File: config.mk
export PLATFORM = asap7
export DESIGN_NAME = qam_symbol_mapper_flat
export DESIGN_NICKNAME = d
export VERILOG_FILES = /design/src/rtl/qam_pkg.sv /design/src/rtl/qam_symbol_mapper_if.sv /design/src/rtl/qam_gray_lut.sv /design/src/rtl/qam_symbol_mapper.sv /design/src/flat_wrapper.sv
export SDC_FILE = /design/constraint.sdc
export NUM_CORES = 1
export LEC_CHECK = 0
export ABC_AREA = 1
export BUFFER_PORTS_ARGS = -buffer_cell BUFx2_ASAP7_75t_R
export CAP_MARGIN = 10
export CORE_AREA = 2 2 7.2 7.4
export CORNER = TC
export DETAILED_ROUTE_END_ITERATION = 6
export DIE_AREA = 0 0 9.2 9.4
export GPL_TIMING_DRIVEN = 0
export PLACE_DENSITY_LB_ADDON = 0.15
export SYNTH_ARGS = -nofsm -noshare
export SYNTH_HDL_FRONTEND = slang
export SYNTH_SLANG_ARGS = --single-unit
File: constraint.sdc
# times in ps, capacitances in fF
create_clock -name clock -period 180 [get_ports clock]
set_clock_uncertainty 5 [all_clocks]
set_input_delay 45 -clock clock [delete_from_list [all_inputs] [get_ports clock]]
set_output_delay 45 -clock clock [all_outputs]
set_load 2 [all_outputs]
File: src/rtl/qam_pkg.sv
// Shared constants, output FSM state type and parameter checks for the QAM symbol mapper.
package qam_pkg;

  localparam int L_M3 = -3;
  localparam int L_M1 = -1;
  localparam int L_P1 = 1;
  localparam int L_P3 = 3;

  typedef enum logic {
    EMPTY = 1'b0,
    FULL  = 1'b1
  } out_state_e;

  function automatic bit bits_per_sym_ok(input int bps);
    return (bps == 2) || (bps == 4);
  endfunction

endpackage

File: src/rtl/qam_symbol_mapper_if.sv
// Bit-stream input, symbol handshake and status signals of the QAM symbol mapper.
interface qam_symbol_mapper_if #(
  parameter int BITS_PER_SYM = 4,
  parameter int LVL_W        = 3
);
  logic                    bit_in;
  logic                    bit_strobe;
  logic                    align;
  logic                    sym_ready;
  logic                    sym_valid;
  logic [BITS_PER_SYM-1:0] sym_bits;
  logic signed [LVL_W-1:0] i_level;
  logic signed [LVL_W-1:0] q_level;
  logic                    overflow;
  logic [1:0]              bit_cnt;

  modport master (
    output bit_in, bit_strobe, align, sym_ready,
    input  sym_valid, sym_bits, i_level, q_level, overflow, bit_cnt
  );

  modport slave (
    input  bit_in, bit_strobe, align, sym_ready,
    output sym_valid, sym_bits, i_level, q_level, overflow, bit_cnt
  );
endinterface

File: src/rtl/qam_gray_lut.sv
// Combinational Gray-pair (or single-bit) to signed amplitude level lookup.
module qam_gray_lut
  import qam_pkg::*;
#(
  parameter int CODE_W = 2,
  parameter int LVL_W  = 3
) (
  input  logic [CODE_W-1:0]       code_i,
  output logic signed [LVL_W-1:0] level_o
);

  if (CODE_W == 1) begin : g_qpsk
    assign level_o = code_i[0] ? LVL_W'(L_P1) : LVL_W'(L_M1);
  end else begin : g_gray
    // Adjacent levels differ in exactly one bit
    always_comb begin
      level_o = LVL_W'(L_M3);
      unique case (code_i[1:0])
        2'b00: level_o = LVL_W'(L_M3);
        2'b01: level_o = LVL_W'(L_M1);
        2'b11: level_o = LVL_W'(L_P1);
        2'b10: level_o = LVL_W'(L_P3);
        default: level_o = LVL_W'(L_M3);
      endcase
    end
  end

endmodule

File: src/rtl/qam_symbol_mapper.sv
// Serial-to-symbol assembler with Gray I/Q mapping and a single-entry valid/ready output register.
module qam_symbol_mapper
  import qam_pkg::*;
#(
  parameter int BITS_PER_SYM = 4,
  parameter int LVL_W        = 3
) (
  input  logic              clock,
  input  logic              reset,
  qam_symbol_mapper_if.slave bus
);

  if (!bits_per_sym_ok(BITS_PER_SYM)) begin : g_bad_bps
    $error("qam_symbol_mapper: BITS_PER_SYM must be 2 or 4");
  end
  if (LVL_W < 3) begin : g_bad_lvl
    $error("qam_symbol_mapper: LVL_W must be at least 3");
  end

  localparam logic [1:0] LAST_CNT = 2'(BITS_PER_SYM - 1);

  logic [BITS_PER_SYM-2:0] sr_q, sr_d;
  logic [1:0]              cnt_q, cnt_d;
  logic [BITS_PER_SYM-1:0] word;
  logic                    complete;

  out_state_e              state_q, state_d;
  logic                    load;
  logic                    ovf_q, ovf_d;
  logic [BITS_PER_SYM-1:0] bits_q;
  logic signed [LVL_W-1:0] i_q, q_q;
  logic signed [LVL_W-1:0] i_map, q_map;

  assign word     = {sr_q, bus.bit_in};
  // A strobe coinciding with align starts a new word, so it never completes one
  assign complete = bus.bit_strobe && !bus.align && (cnt_q == LAST_CNT);

  always_comb begin
    sr_d  = sr_q;
    cnt_d = cnt_q;
    if (bus.align) begin
      sr_d  = bus.bit_strobe ? (BITS_PER_SYM-1)'(bus.bit_in) : '0;
      cnt_d = bus.bit_strobe ? 2'd1 : 2'd0;
    end else if (bus.bit_strobe) begin
      sr_d  = word[BITS_PER_SYM-2:0];
      cnt_d = complete ? 2'd0 : cnt_q + 2'd1;
    end
  end

  if (BITS_PER_SYM == 4) begin : g_qam16
    qam_gray_lut #(.CODE_W(2), .LVL_W(LVL_W)) u_lut_i (.code_i(word[3:2]), .level_o(i_map));
    qam_gray_lut #(.CODE_W(2), .LVL_W(LVL_W)) u_lut_q (.code_i(word[1:0]), .level_o(q_map));
  end else begin : g_qpsk
    qam_gray_lut #(.CODE_W(1), .LVL_W(LVL_W)) u_lut_i (.code_i(word[1]), .level_o(i_map));
    qam_gray_lut #(.CODE_W(1), .LVL_W(LVL_W)) u_lut_q (.code_i(word[0]), .level_o(q_map));
  end

  always_comb begin
    state_d = state_q;
    load    = 1'b0;
    ovf_d   = ovf_q;
    unique case (state_q)
      EMPTY: begin
        if (complete) begin
          load    = 1'b1;
          state_d = FULL;
        end
      end
      FULL: begin
        if (bus.sym_ready) begin
          if (complete) load = 1'b1;
          else          state_d = EMPTY;
        end else if (complete) begin
          ovf_d = 1'b1;
        end
      end
      default: state_d = EMPTY;
    endcase
  end

  always_ff @(posedge clock) begin
    if (reset) begin
      sr_q    <= '0;
      cnt_q   <= 2'd0;
      state_q <= EMPTY;
      ovf_q   <= 1'b0;
      bits_q  <= '0;
      i_q     <= '0;
      q_q     <= '0;
    end else begin
      sr_q    <= sr_d;
      cnt_q   <= cnt_d;
      state_q <= state_d;
      ovf_q   <= ovf_d;
      if (load) begin
        bits_q <= word;
        i_q    <= i_map;
        q_q    <= q_map;
      end
    end
  end

  assign bus.sym_valid = (state_q == FULL);
  assign bus.sym_bits  = bits_q;
  assign bus.i_level   = i_q;
  assign bus.q_level   = q_q;
  assign bus.overflow  = ovf_q;
  assign bus.bit_cnt   = cnt_q;

endmodule
File: src/flat_wrapper.sv
// flat-port wrapper written by rule: the top's interface ports become plain ports
module qam_symbol_mapper_flat import qam_pkg::*;
#(
  parameter int BITS_PER_SYM = 4,
  parameter int LVL_W        = 3
)
  (clock, reset, bus_bit_in, bus_bit_strobe, bus_align, bus_sym_ready, bus_sym_valid, bus_sym_bits, bus_i_level, bus_q_level, bus_overflow, bus_bit_cnt);
  qam_symbol_mapper_if #(.BITS_PER_SYM(BITS_PER_SYM), .LVL_W(LVL_W)) bus_i ();
  input  logic clock;
  input  logic reset;
  input wire logic [$bits(bus_i.bit_in)-1:0] bus_bit_in;
  input wire logic [$bits(bus_i.bit_strobe)-1:0] bus_bit_strobe;
  input wire logic [$bits(bus_i.align)-1:0] bus_align;
  input wire logic [$bits(bus_i.sym_ready)-1:0] bus_sym_ready;
  output wire logic [$bits(bus_i.sym_valid)-1:0] bus_sym_valid;
  output wire logic [$bits(bus_i.sym_bits)-1:0] bus_sym_bits;
  output wire logic [$bits(bus_i.i_level)-1:0] bus_i_level;
  output wire logic [$bits(bus_i.q_level)-1:0] bus_q_level;
  output wire logic [$bits(bus_i.overflow)-1:0] bus_overflow;
  output wire logic [$bits(bus_i.bit_cnt)-1:0] bus_bit_cnt;
  assign bus_i.bit_in = bus_bit_in;
  assign bus_i.bit_strobe = bus_bit_strobe;
  assign bus_i.align = bus_align;
  assign bus_i.sym_ready = bus_sym_ready;
  assign bus_sym_valid = bus_i.sym_valid;
  assign bus_sym_bits = bus_i.sym_bits;
  assign bus_i_level = bus_i.i_level;
  assign bus_q_level = bus_i.q_level;
  assign bus_overflow = bus_i.overflow;
  assign bus_bit_cnt = bus_i.bit_cnt;
  qam_symbol_mapper #(.BITS_PER_SYM(BITS_PER_SYM), .LVL_W(LVL_W)) u_core (.clock(clock), .reset(reset), .bus(bus_i));
endmodule
==> results of run 1 <==
==> layout by cell type, fill, tap and decap left out, drive strengths merged <==
cell,n
AND2,4
NOR2,11
DFFHQN,16
AOI21,8
INV,20
AND3,1
OAI21,8
OR3,1
AO21,1
XNOR2,1
OA21,7
AO22,1
XOR2,1
BUF,44
NAND3,8
NAND2,4
==> state kept, by name (all words and copies together) (netlist names) <==
name / cells
u_core.bus.sym_valid: 1
u_core.sr_q: 3
u_core.bus.bit_cnt: 2
u_core.bus.overflow: 1
u_core.bus.sym_bits: 4
u_core.bus.q_level: 2
u_core.bus.i_level: 3
==> report_power, final <==
part           total, mW  leakage (nW)  internal (mW)  switching [mW]
sequential         0.107          3.52          0.106         0.00123
combinational     0.0206          14.8        0.00893          0.0117
clock             0.0619         0.341         0.0273          0.0346
==> worst reg2reg max path: stages, from the launching register on <==
cell	delay, ps
DFFHQNx1	63
BUFx3	26
NOR2x2	17
NAND2x2	27
NOR2x1	16
OA21x2	26
==> stage by stage <==
step,std cells,utilization [%],setup slack [ps]
2_1_floorplan,93,-,0.8347
3_3_place_gp,149,55.46,-10.98
3_5_place_dp,149,55.46,-13.04
4_1_cts,169,63.93,-19.64
5_1_grt,174,65.87,-25.81
6_report,174,65.87,-19.20
==> final cells by class <==
cell class / instances / area share, %
Timing Repair Buffer: 37 / 19.26
Multi-Input combinational cell: 56 / 38.35
Buffer: 3 / 1.598
Sequential cell: 16 / 26.91
Clock buffer: 4 / 1.934
Inverter: 20 / 5.551
Tap cell: 38 / 6.392
==> metal layers <==
metal / vias up / wire length, um
M6: 0 / 0
M2: 487 / 93
M7: - / 0
M1: 379 / -
M5: 0 / 12
M4: 13 / 11
M3: 28 / 123
==> final timing paths <==
check             depth (start not counted)                                 end  slack, ps                                from
setup / recovery                          3                      bus_q_level[0]        -19  u_core.bus.i_level[0]$_SDFFE_PP0P_
hold / removal                            2  u_core.bus.i_level[1]$_SDFFE_PP0P_          8                               reset
setup reg to reg                          5  u_core.bus.i_level[0]$_SDFFE_PP0P_         -1  u_core.bus.bit_cnt[0]$_SDFFE_PP0P_
hold reg to reg                           4  u_core.bus.q_level[2]$_SDFFE_PP0P_         72  u_core.bus.q_level[2]$_SDFFE_PP0P_
==> kinds of logic (layout without fill, tap and decap cells) <==
| kind of cell | after synthesis | count (layout) |
|---|---|---|
| AOI/OAI and AO/OA | 25 | 25 |
| xor gates and xnor gates | 2 | 2 |
| buffers and inverters | 23 | 64 |
| DFF | 16 | 16 |
| and+or+nand+nor | 27 | 29 |
==> what timing repair did <==
item,CTS,global route
setup endpoints to repair,25,26
hold buffers,0,0
cloned,2,0
gates resized for setup,19,2
setup buffers,14,5
pin swaps,4,5
==> results.py, run 1 <==
metrics = {
    "run_status": {
        "outcome": "complete, but fails checks",
        "violations": "setup timing",
    },
    "synthesis": {
        "synthTopCellsByCount": "16 x DFFHQNx1, 15 x INVx1, 9 x NOR2x1",
        "ys.flop_type": "DFFHQNx1",
        "synth_cell_types": 19,
        "syn_area_sq_um": 12.17,
        "synth_compound_area_share_pct": 22.99,
        "yosys.area.top_type": "DFFHQNx1",
        "yosysWarnings": 1,
        "synth_comb_area_leader": "simple AND/OR/NAND/NOR gates",
        "syn_inst": 93,
        "syn_avg_cell_area_sq_um": 0.1309,
        "synth_most_common_cell": "DFFHQNx1",
        "ys_seq_area_share_pct": 38.32,
        "yosys_register_bits": 16,
        "yosys.area_share.adder_pct": 0,
        "synth-async-reset-ratio_pct": 0,
        "yosysTopAreaCellShare_pct": 38.32,
        "syn-num-nets": 99,
        "yosys.area_share.simple_pct": 26.11,
        "synth-xor-area-share_pct": 2.635,
        "synth_area_leaders": "DFFHQNx1 38%, NAND3x1 11%, AOI21x1 7.7%, OAI21x1 7.7%, NOR2x1 6.5%",
    },
    "global_route": {
        "m3_usage_pct": 7.252,
        "grt_pass1_wl_um": 395,
        "grt_use_total_pct": 3.514,
        "use_m4_pct": 1.377,
        "gr-total-overflow": 0,
        "grt_pass1_vias": 870,
        "grt_max_degree": 11,
        "grt-busiest-layer": "M3",
        "grtUsagem2_pct": 6.854,
    },
    "clocking": {
        "cts_buffers": 3,
        "cts_tree": "done",
        "clock_path_buffers": 2,
        "root_buffer": "BUFx2",
        "clkLatencyLatePin_ps": 44,
        "cts_sinks": 16,
        "cts.reportedPaths.clkPinSlew_ps": 30,
        "htree_levels": 1,
    },
    "timing": {
        "timing.final.max_slew_violations": 0,
        "fmax_mhz": 5020,
        "min_period_ps": 199.2,
        "timing.final.crit_share_pct": 110.7,
        "rsz0062_at_grt": "true",
        "worst_slack_ps": -19.20,
        "tightest_slew_ps": 59.26,
        "final.setup.tns_ps": -75.07,
        "setup_viol": 17,
        "fin_hold_ws_ps": 8.391,
        "maxSlewHeadroom_pct": 81.48,
        "hold_violations": 0,
    },
    "critical_path": {
        "critPathSlowestCell": "DFFHQNx1",
        "critPathLaunchType": "flip-flop",
        "worstPathMaxFanout": 3,
        "path_buf_inv": 3,
        "cpPeakStageDelay_ps": 58,
        "crit_type": "reg -> out",
        "crit_family": "flip-flops",
        "path_cells": "INVx2, BUFx3, BUFx6f",
        "cp-end-kind": "output port",
        "crit_arrival_ps": 149,
        "crit_required_ps": 130,
    },
    "power": {
        "powerDensity_mw_per_mm2": 10930,
        "ir_drop_mv": 4.395,
        "leakagePower_nw": 18.69,
        "power.total_mw": 0.1894,
    },
    "final_layout": {
        "final_area_sq_um": 17.34,
        "fillers": 159,
        "multi_input_area_sq_um": 6.648,
        "final_nets": 143,
        "drive_gt1_share_pct": 51.47,
        "antenna_cells": 0,
        "syn_to_final_growth_pct": 42.40,
        "seqCellArea_sq_um": 4.666,
    },
    "die": {
        "boundaryPins": 20,
        "die_h_um": 9.400,
        "row_count": 19,
        "die_w_um": 9.200,
        "dieArea_sq_um": 86.48,
        "start_util_pct": 46.26,
        "core_area_sq_um": 26.32,
    },
    "placement": {
        "numPortBuffers": 18,
        "dp_hpwl_um": 163.8,
        "place_congestion": 0.4789,
        "postPlaceCellArea_sq_um": 14.59,
    },
    "routing": {
        "drc": 0,
        "wirelength_um": 241,
        "drtIter0Drc": 9,
        "vias_per_cell": 5.213,
        "vias": 907,
        "dr.pass1.iters": 2,
        "wl_per_cell_um": 1.385,
        "antenna_left": 0,
    },
    "min_path": {
        "hp-class": "in -> reg",
    },
    "flow_run": {
        "maxCapViolCount": 0,
    },
}
(Power assumes the default switching activity.)
==> inputs of run 2 (changes only) <==
- CORE_AREA: 2 2 7.2 7.4 -> 2 2 7.5 7.7
- DIE_AREA: 0 0 9.2 9.4 -> 0 0 9.5 9.7
- SYNTH_HIERARCHICAL: default -> 1
- SYNTH_MINIMUM_KEEP_SIZE: default -> 0
==> run 2 against run 1 <==
Against the previous run:
- the run still ends with setup timing unresolved
- sequential share of layout area shrank 1.7 points
- clock power shrank 6.1%
- worst hold slack gained 16 ps
- final cell count grew 13%
- power grew 2.4%
- setup slack lost 1.6 ps
- sequential power grew 6%
- count of clock-buffer cells in the layout is the same
- routed wire length grew 0.41%
- fmax shrank 0.82%
- non-clock buffer count grew 13
- first-iteration DRC count grew to 2.9 times the previous value
==> results.py, run 2 <==
metrics = {
    "timing": {
        "setup_viol": 26,
        "maxSlewHeadroom_pct": 79.87,
        "tightest_slew_ps": 64.42,
        "fin_hold_ws_ps": 24.49,
        "fmax_mhz": 4979,
        "timing.final.crit_share_pct": 111.6,
        "hold_violations": 0,
        "timing.final.max_slew_violations": 0,
        "min_period_ps": 200.8,
        "worst_slack_ps": -20.85,
        "rsz0062_at_grt": "true",
    },
    "synthesis": {
        "ys.flop_type": "DFFHQNx1",
        "yosys.area.top_type": "DFFHQNx1",
        "yosys_register_bits": 17,
        "syn_avg_cell_area_sq_um": 0.1294,
        "synth_cell_types": 23,
        "synth-xor-area-share_pct": 2.526,
        "yosysWarnings": 35,
        "synth_compound_area_share_pct": 22.84,
        "yosysTopAreaCellShare_pct": 35.79,
        "syn-num-nets": 113,
        "synthTopCellsByCount": "17 x DFFHQNx1, 17 x INVx1, 10 x AOI21x1, 10 x NAND3x1, 10 x OAI21x1",
        "ys_seq_area_share_pct": 35.79,
        "yosys.area_share.simple_pct": 23.79,
        "synth-async-reset-ratio_pct": 0,
        "syn_area_sq_um": 13.85,
        "synth_area_leaders": "DFFHQNx1 36%, NAND3x1 12%, AOI21x1 8.4%, OAI21x1 8.4%, INVx1 5.4%",
        "syn_inst": 107,
        "yosys.area_share.adder_pct": 0,
        "synth_comb_area_leader": "simple AND/OR/NAND/NOR gates",
    },
    "critical_path": {
        "startpoint": "u_core/bus.bit_cnt[1]$_SDFFE_PP0P_",
        "crit_required_ps": 207,
        "worstReg2RegStart": "u_core/bus.bit_cnt[1]$_SDFFE_PP0P_",
        "crit_type": "reg -> reg",
        "critPathLaunchType": "flip-flop",
        "cpPeakStageDelay_ps": 71,
        "worstPathMaxFanout": 5,
        "critPathSlowestCell": "DFFHQNx1",
        "crit_arrival_ps": 227,
        "path_cells": "INVx3, BUFx4f, NAND2x2, NOR2x2, BUFx6f, NAND3x1, AOI21x1",
        "cp-end-kind": "flip-flop",
    },
    "die": {
        "boundaryPins": 20,
        "die_h_um": 9.700,
        "row_count": 20,
        "core_area_sq_um": 29.16,
        "start_util_pct": 47.50,
        "die_w_um": 9.500,
        "dieArea_sq_um": 92.15,
    },
    "final_layout": {
        "antenna_cells": 0,
        "utilization_pct": 67.35,
        "final_nets": 164,
        "syn_to_final_growth_pct": 41.79,
        "final_common_cell": "BUFx3",
        "instances_no_fill": 197,
        "largest_reg_flops": 4,
        "final_cell_mix": "37 x BUFx3, 17 x INVx1, 17 x DFFHQNx1",
        "drive_gt1_share_pct": 49.68,
    },
    "power": {
        "powerDensity_mw_per_mm2": 9880,
        "pwr-share-seq_pct": 58.3,
        "ir_drop_mv": 6.475,
        "pwr-share-comb_pct": 11.7,
        "power_frac_clock_pct": 29.9,
        "power_switching_mw": 0.04917,
        "leakagePower_nw": 22.70,
        "swShare_pct": 25.34,
        "intPower_mw": 0.1448,
    },
    "routing": {
        "wirelength_um": 242,
        "antenna_left": 0,
        "wl_per_cell_um": 1.228,
        "drtIter0Drc": 26,
        "m2_length_um": 92,
        "dr.pass1.iters": 2,
        "drc": 0,
        "wl_m4_um": 20,
        "route.m3.wl_um": 122,
        "vias": 960,
        "vias_per_cell": 4.873,
    },
    "global_route": {
        "grt_pass1_vias": 933,
        "grt_max_degree": 11,
        "gr-total-overflow": 0,
        "grt_pass1_wl_um": 399,
        "grt_use_total_pct": 3.303,
    },
    "min_path": {
        "hp-class": "in -> reg",
        "hp-start": "bus_bit_in",
    },
    "placement": {
        "place_congestion": 0.4939,
        "dp_hpwl_um": 173.6,
        "numPortBuffers": 19,
        "dp.cells": 166,
    },
    "clocking": {
        "cts_tree": "done",
        "clkLatencyLatePin_ps": 45,
        "root_buffer": "BUFx2",
        "clock_path_buffers": 2,
        "htree_levels": 1,
        "cts.reportedPaths.clkPinSlew_ps": 29,
        "cts_buffers": 3,
        "cts_sinks": 17,
    },
    "flow_run": {
        "maxCapViolCount": 0,
    },
    "run_status": {
        "violations": "setup timing",
        "outcome": "complete, but fails checks",
    },
}
-- run 2: through the flow --
| step | area, sq um | total power, mW | worst slack (ps) | TNS [ps] |
|---|---|---|---|---|
| 2_1_floorplan | 13.91 | 0.1311 | -0.7689 | -7.689 |
| 3_3_place_gp | 16.46 | 0.1365 | -15.06 | -149.3 |
| 3_5_place_dp | 16.46 | 0.1366 | -16.16 | -157.7 |
| 4_1_cts | 18.56 | 0.1935 | -20.61 | -268.3 |
| 5_1_grt | 19.64 | 0.1988 | -25.95 | -413.1 |
| 6_report | 19.64 | 0.1940 | -20.85 | -264.0 |
-- run 2: what timing repair did --
action / 4_1_cts / 5_1_grt
endpoints found under the setup margin: 24 / 26
hold buffers: 0 / 0
gates cloned: 0 / 2
endpoints found under the hold margin: 0 / 0
pin swaps: 1 / 2
setup buffers: 17 / 8
gates resized for setup: 16 / 6
-- run 2: final timing paths --
check / end / slack [ps] / cells after the start
setup / recovery: u_core/bus.i_level[1]$_SDFFE_PP0P_ / -21 / 7
hold / removal: u_core/bus.sym_bits[0]$_SDFFE_PP0P_ / 24 / 3
setup reg to reg: u_core/bus.i_level[1]$_SDFFE_PP0P_ / -21 / 7
hold reg to reg: u_core/sr_q[1]$_SDFFE_PP0P_ / 69 / 2
-- run 2: kinds of logic after synthesis --
group / Yosys count
buffers and inverters: 30
AND/OR/NAND/NOR: 28
other: 2
AO/OA/AOI/OAI: 28
flip-flops: 17
XOR/XNOR: 2
-- run 2: cell type report --
cell class                      count  area [sq um]
Fill cell                         153         9.521
Clock buffer                        4        0.2916
Tap cell                           40         1.166
Multi-Input combinational cell     58         6.984
Tie cell                            2       0.08748
Timing Repair Buffer               46         4.155
Sequential cell                    17         4.957
Buffer                              7        0.8456
Inverter                           23         1.152
-- run 2: per-layer routing --
metal | global-route usage, % | share of wire [%] | vias up
M4 | 2.043 | 8.3 | 13
M5 | 1.204 | 2.9 | 0
M1 | - | - | 425
M2 | 6.555 | 38 | 491
M3 | 6.362 | 50 | 31
M7 | 0 | 0 | -
M6 | 0 | 0 | 0
-- run 2: power groups by stage --
stage | clock network, mW | logic (mW) | registers [mW]
after floorplan | 0 | 0.0129 | 0.118
after global placement | 0 | 0.0182 | 0.118
after detailed placement | 0 | 0.0184 | 0.118
after CTS | 0.0590 | 0.0214 | 0.113
after global routing | 0.0618 | 0.0238 | 0.113
final | 0.0581 | 0.0228 | 0.113
-- run 2: critical path, delay by kind of cell (launching register included) --
kind                   cells  cell delay (ps)
AO/OA/AOI/OAI              1               12
AND/OR/NAND/NOR            3               37
buffers and inverters      3               61
flip-flops                 1               71
==> inputs of run 3 (changes only) <==
- TNS_END_PERCENT: default -> 20
==> run 3 against run 2 <==
Against the previous run:
- the flow still finishes with violations (setup timing)
- count of clock-buffer cells in the layout did not move
- final cell count decreased by 9.1%
- global-route usage is 0.11 points lower
- sequential power is essentially flat
- fmax rose by 0.23%
- critical path depth stayed put
- critical path type unchanged
- largest power group unchanged
==> results.py, run 3 (synthesis results as in run 2) <==
metrics = {
    "final_layout": {
        "antenna_cells": 0,
        "final_cell_mix": "17 x DFFHQNx1, 13 x BUFx2, 13 x BUFx6f",
        "largest_reg_flops": 4,
        "final_area_sq_um": 18.65,
        "final_common_cell": "DFFHQNx1",
        "final_nets": 146,
        "drive_gt1_share_pct": 48.92,
        "fillers": 159,
        "syn_to_final_growth_pct": 34.63,
    },
    "run_status": {
        "violations": "setup timing",
        "outcome": "complete, but fails checks",
    },
    "critical_path": {
        "path_buf_inv": 3,
        "critPathSlowestCell": "DFFHQNx1",
        "cp-end-kind": "flip-flop",
        "cpPeakStageDelay_ps": 71,
        "critPathLaunchType": "flip-flop",
        "crit_arrival_ps": 227,
        "path_cells": "INVx3, BUFx4f, NAND2x2, NOR2x2, BUFx6f, NAND3x1, AOI21x1",
        "crit_family": "flip-flops",
        "crit_required_ps": 206,
        "crit_type": "reg -> reg",
        "worstPathMaxFanout": 5,
    },
    "global_route": {
        "gr-total-overflow": 0,
        "grt_pass1_wl_um": 384,
        "grt_use_total_pct": 3.190,
        "grt_max_degree": 11,
        "grt_pass1_vias": 885,
    },
    "routing": {
        "antenna_left": 0,
        "wl_m4_um": 22,
        "m2_length_um": 88,
        "drtIter0Drc": 24,
        "wirelength_um": 226,
        "route.m3.wl_um": 108,
        "dr.pass1.iters": 2,
        "vias_per_cell": 4.927,
        "drc": 0,
        "vias": 882,
        "wl_per_cell_um": 1.263,
    },
    "clocking": {
        "clock_path_buffers": 2,
        "htree_levels": 1,
        "clkLatencyLatePin_ps": 45,
        "root_buffer": "BUFx2",
        "cts.reportedPaths.clkPinSlew_ps": 29,
        "cts_buffers": 3,
        "cts_tree": "done",
        "cts_sinks": 17,
    },
    "timing": {
        "worst_slack_ps": -20.39,
        "timing.final.max_slew_violations": 0,
        "final.setup.tns_ps": -276.0,
        "hold_violations": 0,
        "tightest_slew_ps": 64.70,
        "setup_viol": 26,
        "maxSlewHeadroom_pct": 79.78,
        "fin_hold_ws_ps": 24.92,
        "timing.final.crit_share_pct": 111.3,
        "rsz0062_at_grt": "true",
        "min_period_ps": 200.4,
        "fmax_mhz": 4990,
    },
    "power": {
        "power_frac_clock_pct": 30.0,
        "leakagePower_nw": 21.17,
        "swShare_pct": 25.24,
        "pwr-share-seq_pct": 58.7,
        "power_switching_mw": 0.04867,
        "ir_drop_mv": 6.482,
        "powerDensity_mw_per_mm2": 10340,
        "intPower_mw": 0.1442,
        "pwr-share-comb_pct": 11.3,
    },
    "flow_run": {
        "maxCapViolCount": 0,
    },
    "die": {
        "start_util_pct": 47.50,
        "boundaryPins": 20,
        "core_area_sq_um": 29.16,
        "dieArea_sq_um": 92.15,
        "die_h_um": 9.700,
        "row_count": 20,
        "die_w_um": 9.500,
    },
    "placement": {
        "dp_hpwl_um": 173.6,
        "place_congestion": 0.4939,
        "post-place-ws_ps": -16.16,
        "postPlaceCellArea_sq_um": 16.46,
        "numPortBuffers": 19,
    },
    "min_path": {
        "hp-class": "in -> reg",
    },
}
## run 3: changes by cell type in the layout (fill, tap and decap cells not counted), sizes merged
cell,change
BUF,-18
## run 3: layout make-up
class / instances / area (sq um) / area share [%]
clock buffer: 4 / 0.2916 / 1.564
inverter: 23 / 1.268 / 6.802
tap: 40 / 1.166 / 6.255
buffer: 7 / 0.8456 / 4.535
timing repair buffer: 28 / 3.047 / 16.34
multi-input combinational: 58 / 6.984 / 37.45
sequential: 17 / 4.957 / 26.58
tie: 2 / 0.08748 / 0.4691
## run 3: tightest hold or removal path, delay by kind of cell
kind / cells / cell delay, ps
buf+inv: 1 / 19
simple gates: 1 / 16
compound gates: 1 / 9
## run 3: worst paths after layout
path                                                          from                                   to  slack, ps  cells past startpoint
worst min register to register  u_core/bus.q_level[2]$_SDFFE_PP0P_   u_core/bus.q_level[2]$_SDFFE_PP0P_         59                      3
worst min-delay path                                    bus_bit_in  u_core/bus.sym_bits[0]$_SDFFE_PP0P_         25                      3
worst max register to register  u_core/bus.bit_cnt[1]$_SDFFE_PP0P_   u_core/bus.i_level[1]$_SDFFE_PP0P_        -20                      7
worst max-delay path            u_core/bus.bit_cnt[1]$_SDFFE_PP0P_   u_core/bus.i_level[1]$_SDFFE_PP0P_        -20                      7
## run 3: timing repair
item | 4_1_cts | 5_1_grt
cloned | 0 | 2
hold buffers | 0 | 0
pin swaps | 1 | 2
setup buffers | 6 | 1
resized for setup | 18 | 20
endpoints found under the setup margin | 24 | 26
## run 3: per-stage QoR
| stage | util (%) | instances | power (mW) |
|---|---|---|---|
| finish | 63.95 | 179 | 0.1928 |
| global route | 63.95 | 179 | 0.1977 |
| CTS | 60.60 | 176 | 0.1933 |
| detailed placement | 56.45 | 166 | 0.1366 |
| global placement | 56.45 | 166 | 0.1365 |
| floorplan | - | 107 | 0.1311 |
## run 3: power by group through the flow
| stage | clock, mW | combinational (mW) | sequential (mW) |
|---|---|---|---|
| 2_1_floorplan | 0 | 0.0129 | 0.118 |
| 3_3_place_gp | 0 | 0.0182 | 0.118 |
| 3_5_place_dp | 0 | 0.0184 | 0.118 |
| 4_1_cts | 0.0590 | 0.0212 | 0.113 |
| 5_1_grt | 0.0616 | 0.0229 | 0.113 |
| 6_report | 0.0578 | 0.0218 | 0.113 |
## run 3: layer usage
layer  GRT usage, %  share of wire [%]  up-vias
M1                -                  -      389
M2            6.555                 39      444
M3            5.945                 48       36
M4            1.954                9.7       13
M5            1.204                3.1        0
M6                0                  0        0
M7                0                  0        -
